**src/rtl/instr_fetch_unit.sv**
```systemverilog
// Fetch stage for the Gambling_Tec core: PC, synchronous ROM read issue, one-entry
// skid register for core stalls, and zero-bubble branch redirect.
//
// Handshake: the instruction on Instruction/instr_pc is offered whenever instr_valid=1
// and is taken by the core in any cycle where stall=0 or branch_taken=1; otherwise the
// same instruction and PC are offered again next cycle.
module instr_fetch_unit #(
  parameter int                ADDR_W    = 32,
  parameter logic [ADDR_W-1:0] RESET_PC  = '0,
  parameter logic [31:0]       NOP_INSTR = 32'hE1A0_0000
) (
  input  logic              clk,
  input  logic              rst,
  output logic [ADDR_W-1:0] imem_addr,
  output logic              imem_rd_en,
  input  logic [31:0]       imem_rdata,
  output logic [31:0]       Instruction,
  output logic              instr_valid,
  output logic [ADDR_W-1:0] instr_pc,
  input  logic              stall,
  input  logic              branch_taken,
  input  logic [ADDR_W-1:0] branch_target,
  output logic [31:0]       instr_count,
  output logic [1:0]        dbg_state_o
);

  typedef enum logic [1:0] {
    ST_FETCH = 2'd0,
    ST_RUN   = 2'd1,
    ST_HOLD  = 2'd2
  } state_e;

  localparam logic [ADDR_W-1:0] PC_STEP = ADDR_W'(4);

  state_e            state_q;
  logic [ADDR_W-1:0] pc_q;
  logic [ADDR_W-1:0] out_pc_q;
  logic [31:0]       skid_q;
  logic [31:0]       count_q;
  logic              valid_q;

  logic              issue;
  logic              consume;
  logic [ADDR_W-1:0] target_aligned;
  logic [ADDR_W-1:0] issue_addr;
  logic              unused_tgt_lsbs;

  assign target_aligned  = {branch_target[ADDR_W-1:2], 2'b00};
  assign unused_tgt_lsbs = ^branch_target[1:0];

  // A redirect always wins; FETCH issues unconditionally since nothing is presented yet.
  assign issue      = (state_q == ST_FETCH) || branch_taken || !stall;
  assign issue_addr = branch_taken ? target_aligned : pc_q;
  assign consume    = valid_q && (branch_taken || !stall);

  assign imem_rd_en = !rst && issue;
  assign imem_addr  = rst ? RESET_PC : issue_addr;

  always_comb begin
    Instruction = NOP_INSTR;
    case (state_q)
      ST_RUN:  Instruction = imem_rdata;
      ST_HOLD: Instruction = skid_q;
      default: Instruction = NOP_INSTR;
    endcase
  end

  assign instr_valid = valid_q;
  assign instr_pc    = out_pc_q;
  assign instr_count = count_q;
  assign dbg_state_o = state_q;

  always_ff @(posedge clk or posedge rst) begin
    if (rst) begin
      state_q  <= ST_FETCH;
      valid_q  <= 1'b0;
      pc_q     <= RESET_PC;
      out_pc_q <= RESET_PC;
      skid_q   <= 32'd0;
      count_q  <= 32'd0;
    end else begin
      count_q <= count_q + {31'd0, consume};
      if (issue) begin
        state_q  <= ST_RUN;
        valid_q  <= 1'b1;
        out_pc_q <= issue_addr;
        pc_q     <= issue_addr + PC_STEP;
      end else if (state_q == ST_RUN) begin
        // ROM data is only good this cycle, so capture it before it goes stale.
        skid_q  <= imem_rdata;
        state_q <= ST_HOLD;
      end
    end
  end

endmodule

```
**config.mk**
```make
export PLATFORM = ihp-sg13g2
export DESIGN_NAME = instr_fetch_unit
export DESIGN_NICKNAME = d
export VERILOG_FILES = /design/src/rtl/instr_fetch_unit.sv
export SDC_FILE = /design/constraint.sdc
export NUM_CORES = 1
export LEC_CHECK = 0
export ABC_AREA = 1
export BUFFER_PORTS_ARGS = -buffer_cell sg13g2_buf_4
export CORE_UTILIZATION = 50
export CTS_CLUSTER_DIAMETER = 100
export CTS_CLUSTER_SIZE = 7
export DETAILED_ROUTE_END_ITERATION = 8
export HOLD_SLACK_MARGIN = 0.12
export PLACE_DENSITY_LB_ADDON = 0.15
export SLEW_MARGIN = 20
export SYNTH_ARGS = -nofsm -noshare
export SYNTH_HDL_FRONTEND = slang
export SYNTH_SLANG_ARGS = --single-unit
```
**constraint.sdc**
```tcl
create_clock -name clk -period 7.1 [get_ports clk]
set_input_delay 0.355 -clock clk [delete_from_list [all_inputs] [get_ports clk]]
set_output_delay 0.355 -clock clk [all_outputs]
set_load 0.1 [all_outputs]
```
**ihp-sg13g2_excerpts/config.mk**
```make
# From ihp-sg13g2/config.mk (excerpt)
# The design's config.mk overrides what is set with ?=.
export DONT_USE_CELLS += \
sg13g2_lgcp_1 \
sg13g2_sighold \
sg13g2_slgcp_1 \
sg13g2_dfrbp_2
export IO_PLACER_V ?= Metal2
export IO_PLACER_H ?= Metal3
export CORE_MARGIN ?= 17.5
export PLACE_DENSITY ?= 0.65
export MIN_ROUTING_LAYER    ?= Metal2
export MAX_ROUTING_LAYER    ?= Metal5
```
**ihp-sg13g2_excerpts/tech.lef**
```lef
# From ihp-sg13g2/lef/sg13g2_tech.lef (excerpt)
LAYER Metal1
  TYPE ROUTING ;
  DIRECTION HORIZONTAL ;
  PITCH 0.42 ;
  WIDTH 0.16 ;
END Metal1
LAYER Metal2
  TYPE ROUTING ;
  DIRECTION VERTICAL ;
  PITCH 0.48 ;
  WIDTH 0.20 ;
END Metal2
LAYER Metal3
  TYPE ROUTING ;
  DIRECTION HORIZONTAL ;
  PITCH 0.42 ;
  WIDTH 0.20 ;
END Metal3
LAYER Metal4
  TYPE ROUTING ;
  DIRECTION VERTICAL ;
  PITCH 0.48 ;
  WIDTH 0.20 ;
END Metal4
LAYER Metal5
  TYPE ROUTING ;
  DIRECTION HORIZONTAL ;
  PITCH 0.42 ;
  WIDTH 0.20 ;
END Metal5
# From ihp-sg13g2/lef/sg13g2_stdcell.lef (excerpt)
SITE CoreSite
  CLASS CORE ;
  SIZE 0.48 BY 3.78 ;
END CoreSite
```
**ihp-sg13g2_excerpts/setRC.tcl**
```tcl
# From ihp-sg13g2/setRC.tcl (excerpt)
# Resistance in kohm and capacitance in pF, per um of wire. Final timing uses extracted values instead.
set_layer_rc -layer Metal2 -resistance 2.53519E-03 -capacitance 1.69121E-04
set_layer_rc -layer Metal3 -resistance 1.54329E-03 -capacitance 1.82832E-04
set_layer_rc -layer Metal4 -resistance 6.31424E-04 -capacitance 1.66454E-04
set_layer_rc -layer Metal5 -resistance 6.84051E-04 -capacitance 8.57431E-05
set_wire_rc -signal -resistance 2.07259E-03 -capacitance 1.73072E-04
set_wire_rc -clock -resistance 2.48603E-03 -capacitance 1.44812E-04
```
**ihp-sg13g2_excerpts/cells.lib**
```liberty
/* Excerpt of the cell library that the flow read, with its values unchanged. It holds, for a
   selection of cell families, the type with the most total area after synthesis (run 1). Some cells
   of the worst setup path after synthesis (run 1) are included. Some of that path's arcs have their
   delay table, in full. The other tables are samples, cut to their first index points. Other cells,
   attributes and tables are omitted. */
/* ihp-sg13g2/lib/sg13g2_stdcell_typ_1p20V_25C.lib */
library (sg13g2_stdcell_typ_1p20V_25C) {
  delay_model : table_lookup;
  capacitive_load_unit (1,pf);
  leakage_power_unit : "1pW";
  time_unit : "1ns";
  voltage_unit : "1V";
  nom_temperature : 25;
  nom_voltage : 1.2;
  operating_conditions (sg13g2_stdcell_typ_1p20V_25C) {
    process : 1;
    temperature : 25;
    voltage : 1.2;
  }
  power_lut_template (POWER_7x7ds1) {
    variable_1 : input_transition_time;
    variable_2 : total_output_net_capacitance;
  }
  lu_table_template (TIMING_DELAY_7x7ds1) {
    variable_1 : input_net_transition;
    variable_2 : total_output_net_capacitance;
  }
  power_lut_template (passive_POWER_7x1ds1) {
    variable_1 : input_transition_time;
  }
  cell (sg13g2_dfrbpq_1) {
    area : 48.9888;
    cell_leakage_power : 510.516;
    pin (Q) {
      direction : "output";
      function : "IQ";
    }
    pin (CLK) {
      direction : "input";
      capacitance : 0.00276968;
      internal_power () {
        rise_power (passive_POWER_7x1ds1) {
          index_1 ("0.0186, 0.0966");
          values ( \
            "0.0110468, 0.0106605" \
          );
        }
      }
    }
    pin (D) {
      direction : "input";
      capacitance : 0.00141962;
    }
    pin (RESET_B) {
      direction : "input";
      capacitance : 0.00508666;
    }
    ff (IQ,IQN) {
      clear : "RESET_B'";
      clocked_on : "CLK";
      next_state : "D";
    }
  }
  cell (sg13g2_inv_1) {
    area : 5.4432;
    pin (Y) {
      direction : "output";
      function : "!(A)";
      timing () {
        related_pin : "A";
        timing_sense : negative_unate;
        timing_type : combinational;
        cell_fall (TIMING_DELAY_7x7ds1) {
          index_1 ("0.0186, 0.0966, 0.174, 0.3294, 0.6408, 1.263, 2.5074");
          index_2 ("0.001, 0.0234, 0.039, 0.0648, 0.108, 0.18, 0.3");
          values ( \
            "0.0198838, 0.0721482, 0.106608, 0.163526, 0.258838, 0.417664, 0.68239", \
            "0.0396842, 0.11785, 0.155482, 0.21366, 0.309006, 0.467732, 0.732414", \
            "0.0504068, 0.151895, 0.196172, 0.259858, 0.357974, 0.517016, 0.781368", \
            "0.0639681, 0.20284, 0.259958, 0.33725, 0.447722, 0.613551, 0.87889", \
            "0.0825663, 0.278092, 0.355484, 0.457674, 0.59548, 0.788178, 1.07181", \
            "0.10692, 0.382434, 0.493138, 0.633677, 0.820791, 1.06594, 1.40599", \
            "0.138582, 0.518518, 0.678865, 0.883179, 1.1421, 1.4823, 1.92415" \
          );
        }
      }
    }
    pin (A) {
      direction : "input";
      capacitance : 0.00286745;
    }
  }
  cell (sg13g2_nand2_1) {
    area : 7.2576;
    cell_leakage_power : 81.2456;
    pin (Y) {
      direction : "output";
      function : "!(A*B)";
    }
    pin (A) {
      direction : "input";
      capacitance : 0.00288593;
    }
    pin (B) {
      direction : "input";
      capacitance : 0.00297812;
    }
  }
  cell (sg13g2_nand2_2) {
    area : 10.8864;
    pin (Y) {
      direction : "output";
      function : "!(A*B)";
      timing () {
        related_pin : "A";
        timing_sense : negative_unate;
        timing_type : combinational;
        cell_fall (TIMING_DELAY_7x7ds1) {
          index_1 ("0.0186, 0.0966, 0.174, 0.3294, 0.6408, 1.263, 2.5074");
          index_2 ("0.001, 0.0468, 0.078, 0.1296, 0.216, 0.36, 0.6");
          values ( \
            "0.027759, 0.128487, 0.194985, 0.3049, 0.488909, 0.795165, 1.30555", \
            "0.0486642, 0.169885, 0.237191, 0.347275, 0.531201, 0.837848, 1.34838", \
            "0.0604594, 0.205843, 0.277278, 0.388975, 0.572965, 0.879277, 1.39052", \
            "0.0763355, 0.262417, 0.345925, 0.467489, 0.655471, 0.962134, 1.4726", \
            "0.099341, 0.346731, 0.452737, 0.598365, 0.809961, 1.12933, 1.64114", \
            "0.131764, 0.467953, 0.607116, 0.796369, 1.05556, 1.42464, 1.97195", \
            "0.178595, 0.631576, 0.82412, 1.07624, 1.41814, 1.88283, 2.53313" \
          );
        }
      }
    }
    pin (A) {
      direction : "input";
      capacitance : 0.00559162;
    }
    pin (B) {
      direction : "input";
      capacitance : 0.00571313;
    }
  }
  cell (sg13g2_o21ai_1) {
    area : 9.072;
    cell_leakage_power : 126.64;
    pin (Y) {
      direction : "output";
      function : "!((A1+A2)*B1)";
      internal_power () {
        related_pin : "B1";
        rise_power (POWER_7x7ds1) {
          index_1 ("0.0186, 0.0966");
          index_2 ("0.001, 0.0234");
          values ( \
            "0.00172614, 0.00224959", \
            "0.00156982, 0.00200902" \
          );
        }
      }
    }
    pin (A1) {
      direction : "input";
      capacitance : 0.00337155;
    }
    pin (A2) {
      direction : "input";
      capacitance : 0.0033406;
    }
    pin (B1) {
      direction : "input";
      capacitance : 0.00320963;
    }
  }
}
```
### Cells and area after synthesis (run 1), for the excerpt's cell types

Cells by type:

| cell | number | area (µm²) |
|---|---|---|
| dfrbpq_1 | 129 | 6319.6 |
| o21ai_1 | 110 | 997.9 |
| nand2_1 | 134 | 972.5 |
| inv_1 | 107 | 582.4 |
| nand2_2 | 12 | 130.6 |
| other types (22) | 256 | 2618.0 |
| total | 748 | 11621.0 |

### Worst setup path after synthesis (run 1), arc by arc

Ideal clock, no wire load.

| start of the path | value |
|---|---|
| path kind | register to register |
| launch clock arrival | 0.0000 ns |

Arc by arc:

| cell | pins | transitions | input slew (ns) | load (pF) | arc delay (ns) |
|---|---|---|---|---|---|
| dfrbpq_1 | CLK -> Q | rise -> rise | 0.0000 | 0.1060 | 0.4417 |
| inv_1 | A -> Y | rise -> fall | 0.4343 | 0.0087 | 0.1244 |
| nor3_2 | A -> Y | fall -> rise | 0.0979 | 0.0112 | 0.1411 |
| nand2_1 | A -> Y | rise -> fall | 0.1105 | 0.0079 | 0.0913 |
| nor2b_1 | A -> Y | fall -> rise | 0.1089 | 0.0081 | 0.1076 |
| nand2_1 | A -> Y | rise -> fall | 0.0990 | 0.0079 | 0.0883 |
| nor2b_1 | A -> Y | fall -> rise | 0.1089 | 0.0081 | 0.1076 |
| nand2_1 | A -> Y | rise -> fall | 0.0990 | 0.0106 | 0.1018 |
| nor2b_2 | A -> Y | fall -> rise | 0.1244 | 0.0081 | 0.0799 |
| nand2_1 | A -> Y | rise -> fall | 0.0691 | 0.0079 | 0.0776 |
| nor2b_1 | A -> Y | fall -> rise | 0.1089 | 0.0109 | 0.1258 |
| nand2_2 | A -> Y | rise -> fall | 0.1194 | 0.0106 | 0.0790 |
| nor2b_2 | A -> Y | fall -> rise | 0.0942 | 0.0081 | 0.0742 |
| nand2_1 | A -> Y | rise -> fall | 0.0646 | 0.0079 | 0.0760 |
| nor2b_1 | A -> Y | fall -> rise | 0.1089 | 0.0081 | 0.1076 |
| nand2_1 | A -> Y | rise -> fall | 0.0990 | 0.0106 | 0.1018 |
| nor2b_2 | A -> Y | fall -> rise | 0.1244 | 0.0109 | 0.0895 |
| nand2_2 | A -> Y | rise -> fall | 0.0793 | 0.0079 | 0.0617 |
| nor2b_1 | A -> Y | fall -> rise | 0.0860 | 0.0109 | 0.1186 |
| nand2_2 | A -> Y | rise -> fall | 0.1161 | 0.0106 | 0.0783 |
| nor2b_2 | A -> Y | fall -> rise | 0.0942 | 0.0140 | 0.0933 |
| nand4_1 | A -> Y | rise -> fall | 0.0863 | 0.0133 | 0.1817 |
| nor2_1 | B -> Y | fall -> rise | 0.2324 | 0.0109 | 0.1574 |
| nand4_1 | A -> Y | rise -> fall | 0.1392 | 0.0051 | 0.1287 |
| xnor2_1 | B -> Y | fall -> fall | 0.1471 | 0.0014 | 0.1193 |

| at the end point | value |
|---|---|
| arrival | 2.9540 ns |
| required time | 6.9628 ns |
| slack | 4.0088 ns |

==> flow_metrics.tcl, run 1 <==
set metrics [dict create \
    cpPeakStageDelay_ns 0.31 \
    coreArea_sq_mm 0.0224 \
    crit_type "primary input to flop" \
    synth_warnings 1 \
    cts_tree "built" \
    crit_fanout 7 \
    fp.dieH_um 187 \
    p_leak_nw 537 \
    path_cells "buf_4 > buf_1 > nand2_1 > nand2_2 > nand3_1 > nor3_2 > nand4_1 > nor3_2 > nand4_1 > nor3_2 > nand4_1 > nor3_2 > nand4_1 > nor3_2 > nand2_2 > o21ai_1 > nand3_1" \
    wl_mm 25.6 \
    rr_startpoint "instr_valid" \
    grt_pass1_wl_mm 40.9 \
    place.gp.congestion 0.548 \
    ir_worst_vdd_mv 2.99 \
    grt_pass1_vias 5994 \
    vias 5695 \
    slew_headroom 0.846 \
    violations "fanout limit" \
    final_common_cell "buf_4" \
    fin_nets 1089 \
    crit_start "branch_taken" \
    antenna_found_initial 0 \
    highest-signal-layer "Metal4" \
    postCtsSetupBuffers 0 \
    synthCells 748 \
    clk_pin_slew_worst_paths_ns 0.02 \
    yosys.area.top_type_share 0.544 \
    synth_seq_cells 129 \
    cp_slowest_cell "nand4_1" \
    cp-end-kind "flop" \
    overflow 0 \
    synth_area_leader_cell "dfrbpq_1" \
    syn_area_sq_mm 0.0116 \
    die_x_um 187 \
    antenna_left 0 \
    placed_cells 970 \
    hold_class "primary input to flop" \
    syn_area_per_cell_sq_um 15.5 \
    rows 39 \
    final_hold_viol_count 0 \
    crit_arrival_ns 3.40 \
    p_per_area_mw_per_mm2 160 \
    ios 200 \
    wire_per_inst_um 25.1 \
    drv_fanout 1 \
    cts_root_buf "buf_8" \
    area_delta_synth_final_pct 38.8 \
    clockBufferDepth 3 \
    crit_top_cell "nor3_2" \
    start_util 0.518 \
    grt_use_total 0.0997 \
    final_util 0.719 \
    fill_cells 1020 \
    clock_skew_ns 0.00792 \
    dr.pass1.iters 4 \
    seq_area_sq_mm 0.00632 \
    wl_metal2_mm 14.2 \
    yosysSeqAreaShare 0.544 \
    cap_violations 0 \
    avgViaCountPerCell 5.58 \
    rsz0062_at_grt "no" \
    cts_resized 0 \
    diodes 0 \
    drv_slew 0 \
    grt_max_degree 17 \
    finalSetupTns_ns 0 \
    clkSinkCount 129 \
    metal3_length_mm 11.1 \
    drc 0 \
    multi_input_area_sq_mm 0.00436 \
    status "finished with violations" \
    metal4_length_um 358 \
    final_cell_mix "197 x buf_4, 134 x nand2_1, 129 x dfrbpq_1" \
    hp-start "imem_rdata[3]" \
    critical_path.top_delay_family "simple AND/OR/NAND/NOR gates" \
    taps 0 \
    max_freq_mhz 316 \
    finalCriticalPeriod_ns 3.17 \
    cts_hold_buf 0 \
    synthTopCellsByArea "dfrbpq_1 54%, o21ai_1 8.6%, nand2_1 8.4%" \
    dp_hpwl_mm 19.9 \
    setup.worst_path.start_class "primary input" \
    post-route-period-util 0.446 \
    clk_latency_ns 0.37 \
    setup_violations 0 \
    tightestPinTransition_ns 0.386 \
    port_buffers 197 \
    cp.buffers_inverters 2 \
    hold_ws_ns 0.182 \
    first_iter_violations 281 \
    dieArea_sq_mm 0.0351 \
    htree_levels 5 \
    final_layout_size_suffix_gt1_frac 0.268 \
    cts_buffers 49 \
    synth_nets 816 \
    final_cells 1020 \
    worstPathRequired_ns 7.33 \
    netlist-cell-type-count 27 \
]
[final timing paths]
| check | to | slack [ns] | cells after the start |
|---|---|---|---|
| max | pc_q[31] | 3.93 | 17 |
| min | skid_q[3] | 0.18 | 3 |
| max reg2reg | instr_count[31] | 4.07 | 24 |
| min reg2reg | instr_pc[0] | 0.28 | 2 |
| max in group asynchronous | instr_pc[11] | 5.77 | 6 |
| min in group asynchronous | instr_pc[2] | 0.33 | 2 |
[stage by stage]
| step | cell area (sq um) | power [mW] | setup WS, ns |
|---|---|---|---|
| 2_1_floorplan | 11600 | 1.51 | 4.01 |
| 3_3_place_gp | 14600 | 1.65 | 3.79 |
| 3_5_place_dp | 14600 | 1.66 | 3.62 |
| 4_1_cts | 16100 | 2.60 | 3.98 |
| 5_1_grt | 16100 | 2.67 | 3.56 |
| 6_report | 16100 | 2.59 | 3.93 |
[Yosys cell counts]
library cell	count
mux2_1	12
nor2_1	59
nor2_2	2
and3_1	2
nand2b_1	20
a22oi_1	6
a21oi_1	22
nand3_1	26
inv_8	1
xor2_1	12
inv_2	1
nor3_1	2
buf_4	1
inv_1	107
dfrbpq_1	129
nor2b_2	4
nand2_1	134
a21o_1	4
buf_2	1
xnor2_1	24
nor3_2	7
buf_16	1
nand2_2	12
nand4_1	7
buf_1	36
nor2b_1	6
o21ai_1	110
[worst min-delay path, delay by kind of cell]
family	cells	cell delay (ns)
and+or+nand+nor	1	0.05
buffers and inverters	1	0.06
AOI/OAI and AO/OA	1	0.05
[routing by layer]
layer / track usage / up-vias
Metal2: 0.262 / 2603
Metal4: 0.000628 / 0
Metal3: 0.150 / 81
Metal1: - / 3011
Metal5: 0 / -
[sequential cells by signal (all words and copies together), names as in the netlist]
name / count
instr_count: 32
instr_pc: 32
skid_q: 32
pc_q: 30
dbg_state_o: 2
instr_valid: 1
[cell families after synthesis]
| family | share of synthesized area |
|---|---|
| flip-flops | 0.544 |
| AO/OA/AOI/OAI | 0.113 |
| XOR/XNOR | 0.0450 |
| buffers and inverters | 0.0807 |
| AND/OR/NAND/NOR | 0.199 |
| multiplexers | 0.0187 |
[where the power goes]
| part | internal [mW] | switching [mW] |
|---|---|---|
| clock network | 0.667 | 0.269 |
| registers | 1.10 | 0.0385 |
| logic | 0.147 | 0.365 |
| total | 1.91 | 0.673 |
[final cells by class]
type / instances / area share
flip-flops and latches: 129 / 0.392
clock inverters: 1 / 0.000338
clock buffers: 49 / 0.0933
repair buffers: 261 / 0.206
multi-input cells: 471 / 0.271
inverters: 109 / 0.0377
Note: power is estimated with default switching activity, not from simulation.
==> inputs of run 2 (changes only) <==
Clock period 7.1 ns to 3.2 ns, I/O delays scaled along.
==> run 2 against run 1 <==
The flow still finishes with violations (fanout limit). Combinational power is 130% higher. Die area unchanged. Setup slack worse by 3.7 ns. Wire length is 5.0% higher. Final area grew 5.1%.
==> flow_metrics.tcl, run 2 (synthesized netlist as in run 1, its figures left out) <==
set metrics [dict create \
    post-route-period-util 0.929 \
    cts_tree "built" \
    final_hold_viol_count 0 \
    dieArea_sq_mm 0.0351 \
    grt_use_total 0.102 \
    avgViaCountPerCell 5.58 \
    tightestPinTransition_ns 0.332 \
    final_util 0.755 \
    place.gp.congestion 0.547 \
    p_leak_nw 515 \
    first_iter_violations 357 \
    min_to "instr_pc[30]" \
    cts_root_buf "buf_8" \
    clk_pin_slew_worst_paths_ns 0.02 \
    drv_slew 0 \
    wl_mm 26.9 \
    final_common_cell "buf_4" \
    rows 39 \
    taps 0 \
    drc 0 \
    die_x_um 187 \
    worstPathRequired_ns 3.45 \
    clock_skew_ns 0.00992 \
    overflow 0 \
    drv_fanout 1 \
    port_buffers 197 \
    area_delta_synth_final_pct 45.8 \
    finalCriticalPeriod_ns 2.97 \
    wire_per_inst_um 25.1 \
    fin_nets 1142 \
    final_cell_mix "198 x buf_4, 133 x nand2_1, 129 x dfrbpq_1" \
    htree_levels 5 \
    violations "fanout limit" \
    setup.worst_path.start_class "primary input" \
    ios 200 \
    placed_area_sq_mm 0.0146 \
    whs_path_depth 3 \
    cap_violations 0 \
    setup_violations 0 \
    antenna_found_initial 0 \
    p_per_area_mw_per_mm2 340 \
    dp_hpwl_mm 19.9 \
    hold_class "primary input to flop" \
    grt_pass1_wl_mm 42.3 \
    vias 5982 \
    clockBufferDepth 3 \
    clkSinkCount 129 \
    final_layout_size_suffix_gt1_frac 0.260 \
    crit_arrival_ns 3.23 \
    ir_worst_vdd_mv 6.72 \
    grt_max_degree 17 \
    ff2ff_setup_slack_ns 0.27 \
    antenna_left 0 \
    rr_startpoint "instr_valid" \
    grt_pass1_vias 6302 \
    cts_buffers 49 \
    status "finished with violations" \
    r2r_end "instr_count[30]" \
    coreArea_sq_mm 0.0224 \
    fill_cells 926 \
    crit_fanout 4 \
    crit_type "primary input to flop" \
    hp-start "branch_target[30]" \
    slew_headroom 0.868 \
    cp-end-kind "flop" \
    reg2reg_depth 25 \
    max_freq_mhz 336 \
    fp.dieH_um 187 \
    dr.pass1.iters 4 \
    design_area_sq_mm 0.0169 \
    start_util 0.518 \
    clk_latency_ns 0.37 \
    diodes 0 \
]
-- run 2: final cells by class --
class / count / area [sq um] / area share
Sequential cell: 129 / 6320 / 0.373
Timing Repair Buffer: 314 / 4130 / 0.244
Clock buffer: 49 / 1500 / 0.0888
Inverter: 109 / 608 / 0.0359
Multi-Input combinational cell: 471 / 4380 / 0.258
Clock inverter: 1 / 5.44 / 0.000321
-- run 2: worst max-delay path, cell delays in order --
cell           delay (ns)
dlygate4sd3_1        0.36
buf_4                0.08
inv_1                0.04
nor2_2               0.06
nor3_2               0.13
nand2_2              0.09
nor2b_2              0.07
nand2_1              0.08
nor2b_1              0.11
nand2_1              0.11
nor2b_2              0.08
nand2_1              0.11
nor2b_2              0.10
nand2_2              0.08
nor2b_2              0.07
nand2_1              0.09
nor2b_1              0.12
nand2_1              0.11
nor2b_2              0.09
nand2_2              0.06
nor2b_1              0.12
nand2_2              0.09
nor2b_2              0.10
nand4_1              0.16
buf_4                0.12
nor3_2               0.18
nand3_1              0.14
xnor2_1              0.11
-- run 2: metal layers --
metal   part of all wire  global-route usage  wire length [um]
Metal2              0.55               0.268             14900
Metal3              0.42               0.154             11200
Metal5                 0                   0                 0
Metal4             0.031            0.000628               844
-- run 2: repair_timing --
action | CTS | global route
hold buffers | 44 | 1
setup buffers | 0 | 5
resized for setup | 0 | 4
setup endpoints to repair | 0 | 8
endpoints found under the hold margin | 44 | 1
-- run 2: power breakdown --
part / internal, mW / switching, mW / total (mW)
sequential: 2.44 / 0.0833 / 2.52
clock: 1.48 / 0.585 / 2.07
combinational: 0.358 / 0.820 / 1.18
total: 4.28 / 1.49 / 5.77
-- run 2: per-stage QoR --
| stage | setup TNS [ns] | power [mW] | setup slack (ns) | cells | hold slack (ns) |
|---|---|---|---|---|---|
| after global routing | -0.0194 | 5.94 | -0.0194 | 1073 | 0.121 |
| after CTS | 0 | 5.78 | 0.0585 | 1067 | 0.120 |
| final | 0 | 5.77 | 0.226 | 1073 | 0.137 |
| after floorplan | 0 | 3.34 | 0.109 | 748 | 0.257 |
| after detailed placement | 0 | 3.67 | 0.0371 | 973 | 0.277 |
| after global placement | 0 | 3.65 | 0.263 | 973 | 0.273 |
-- run 2: worst max-delay path by stage --
stage / startpoint / endpoint / slack, ns / cells after the start
4_1_cts: stall / instr_count[31] / 0.06 / 27
6_report: stall / instr_count[30] / 0.23 / 28
2_1_floorplan: instr_valid / instr_count[31] / 0.11 / 24
3_5_place_dp: branch_taken / pc_q[29] / 0.04 / 18
5_1_grt: stall / instr_count[29] / -0.02 / 28
3_3_place_gp: branch_taken / pc_q[30] / 0.26 / 19
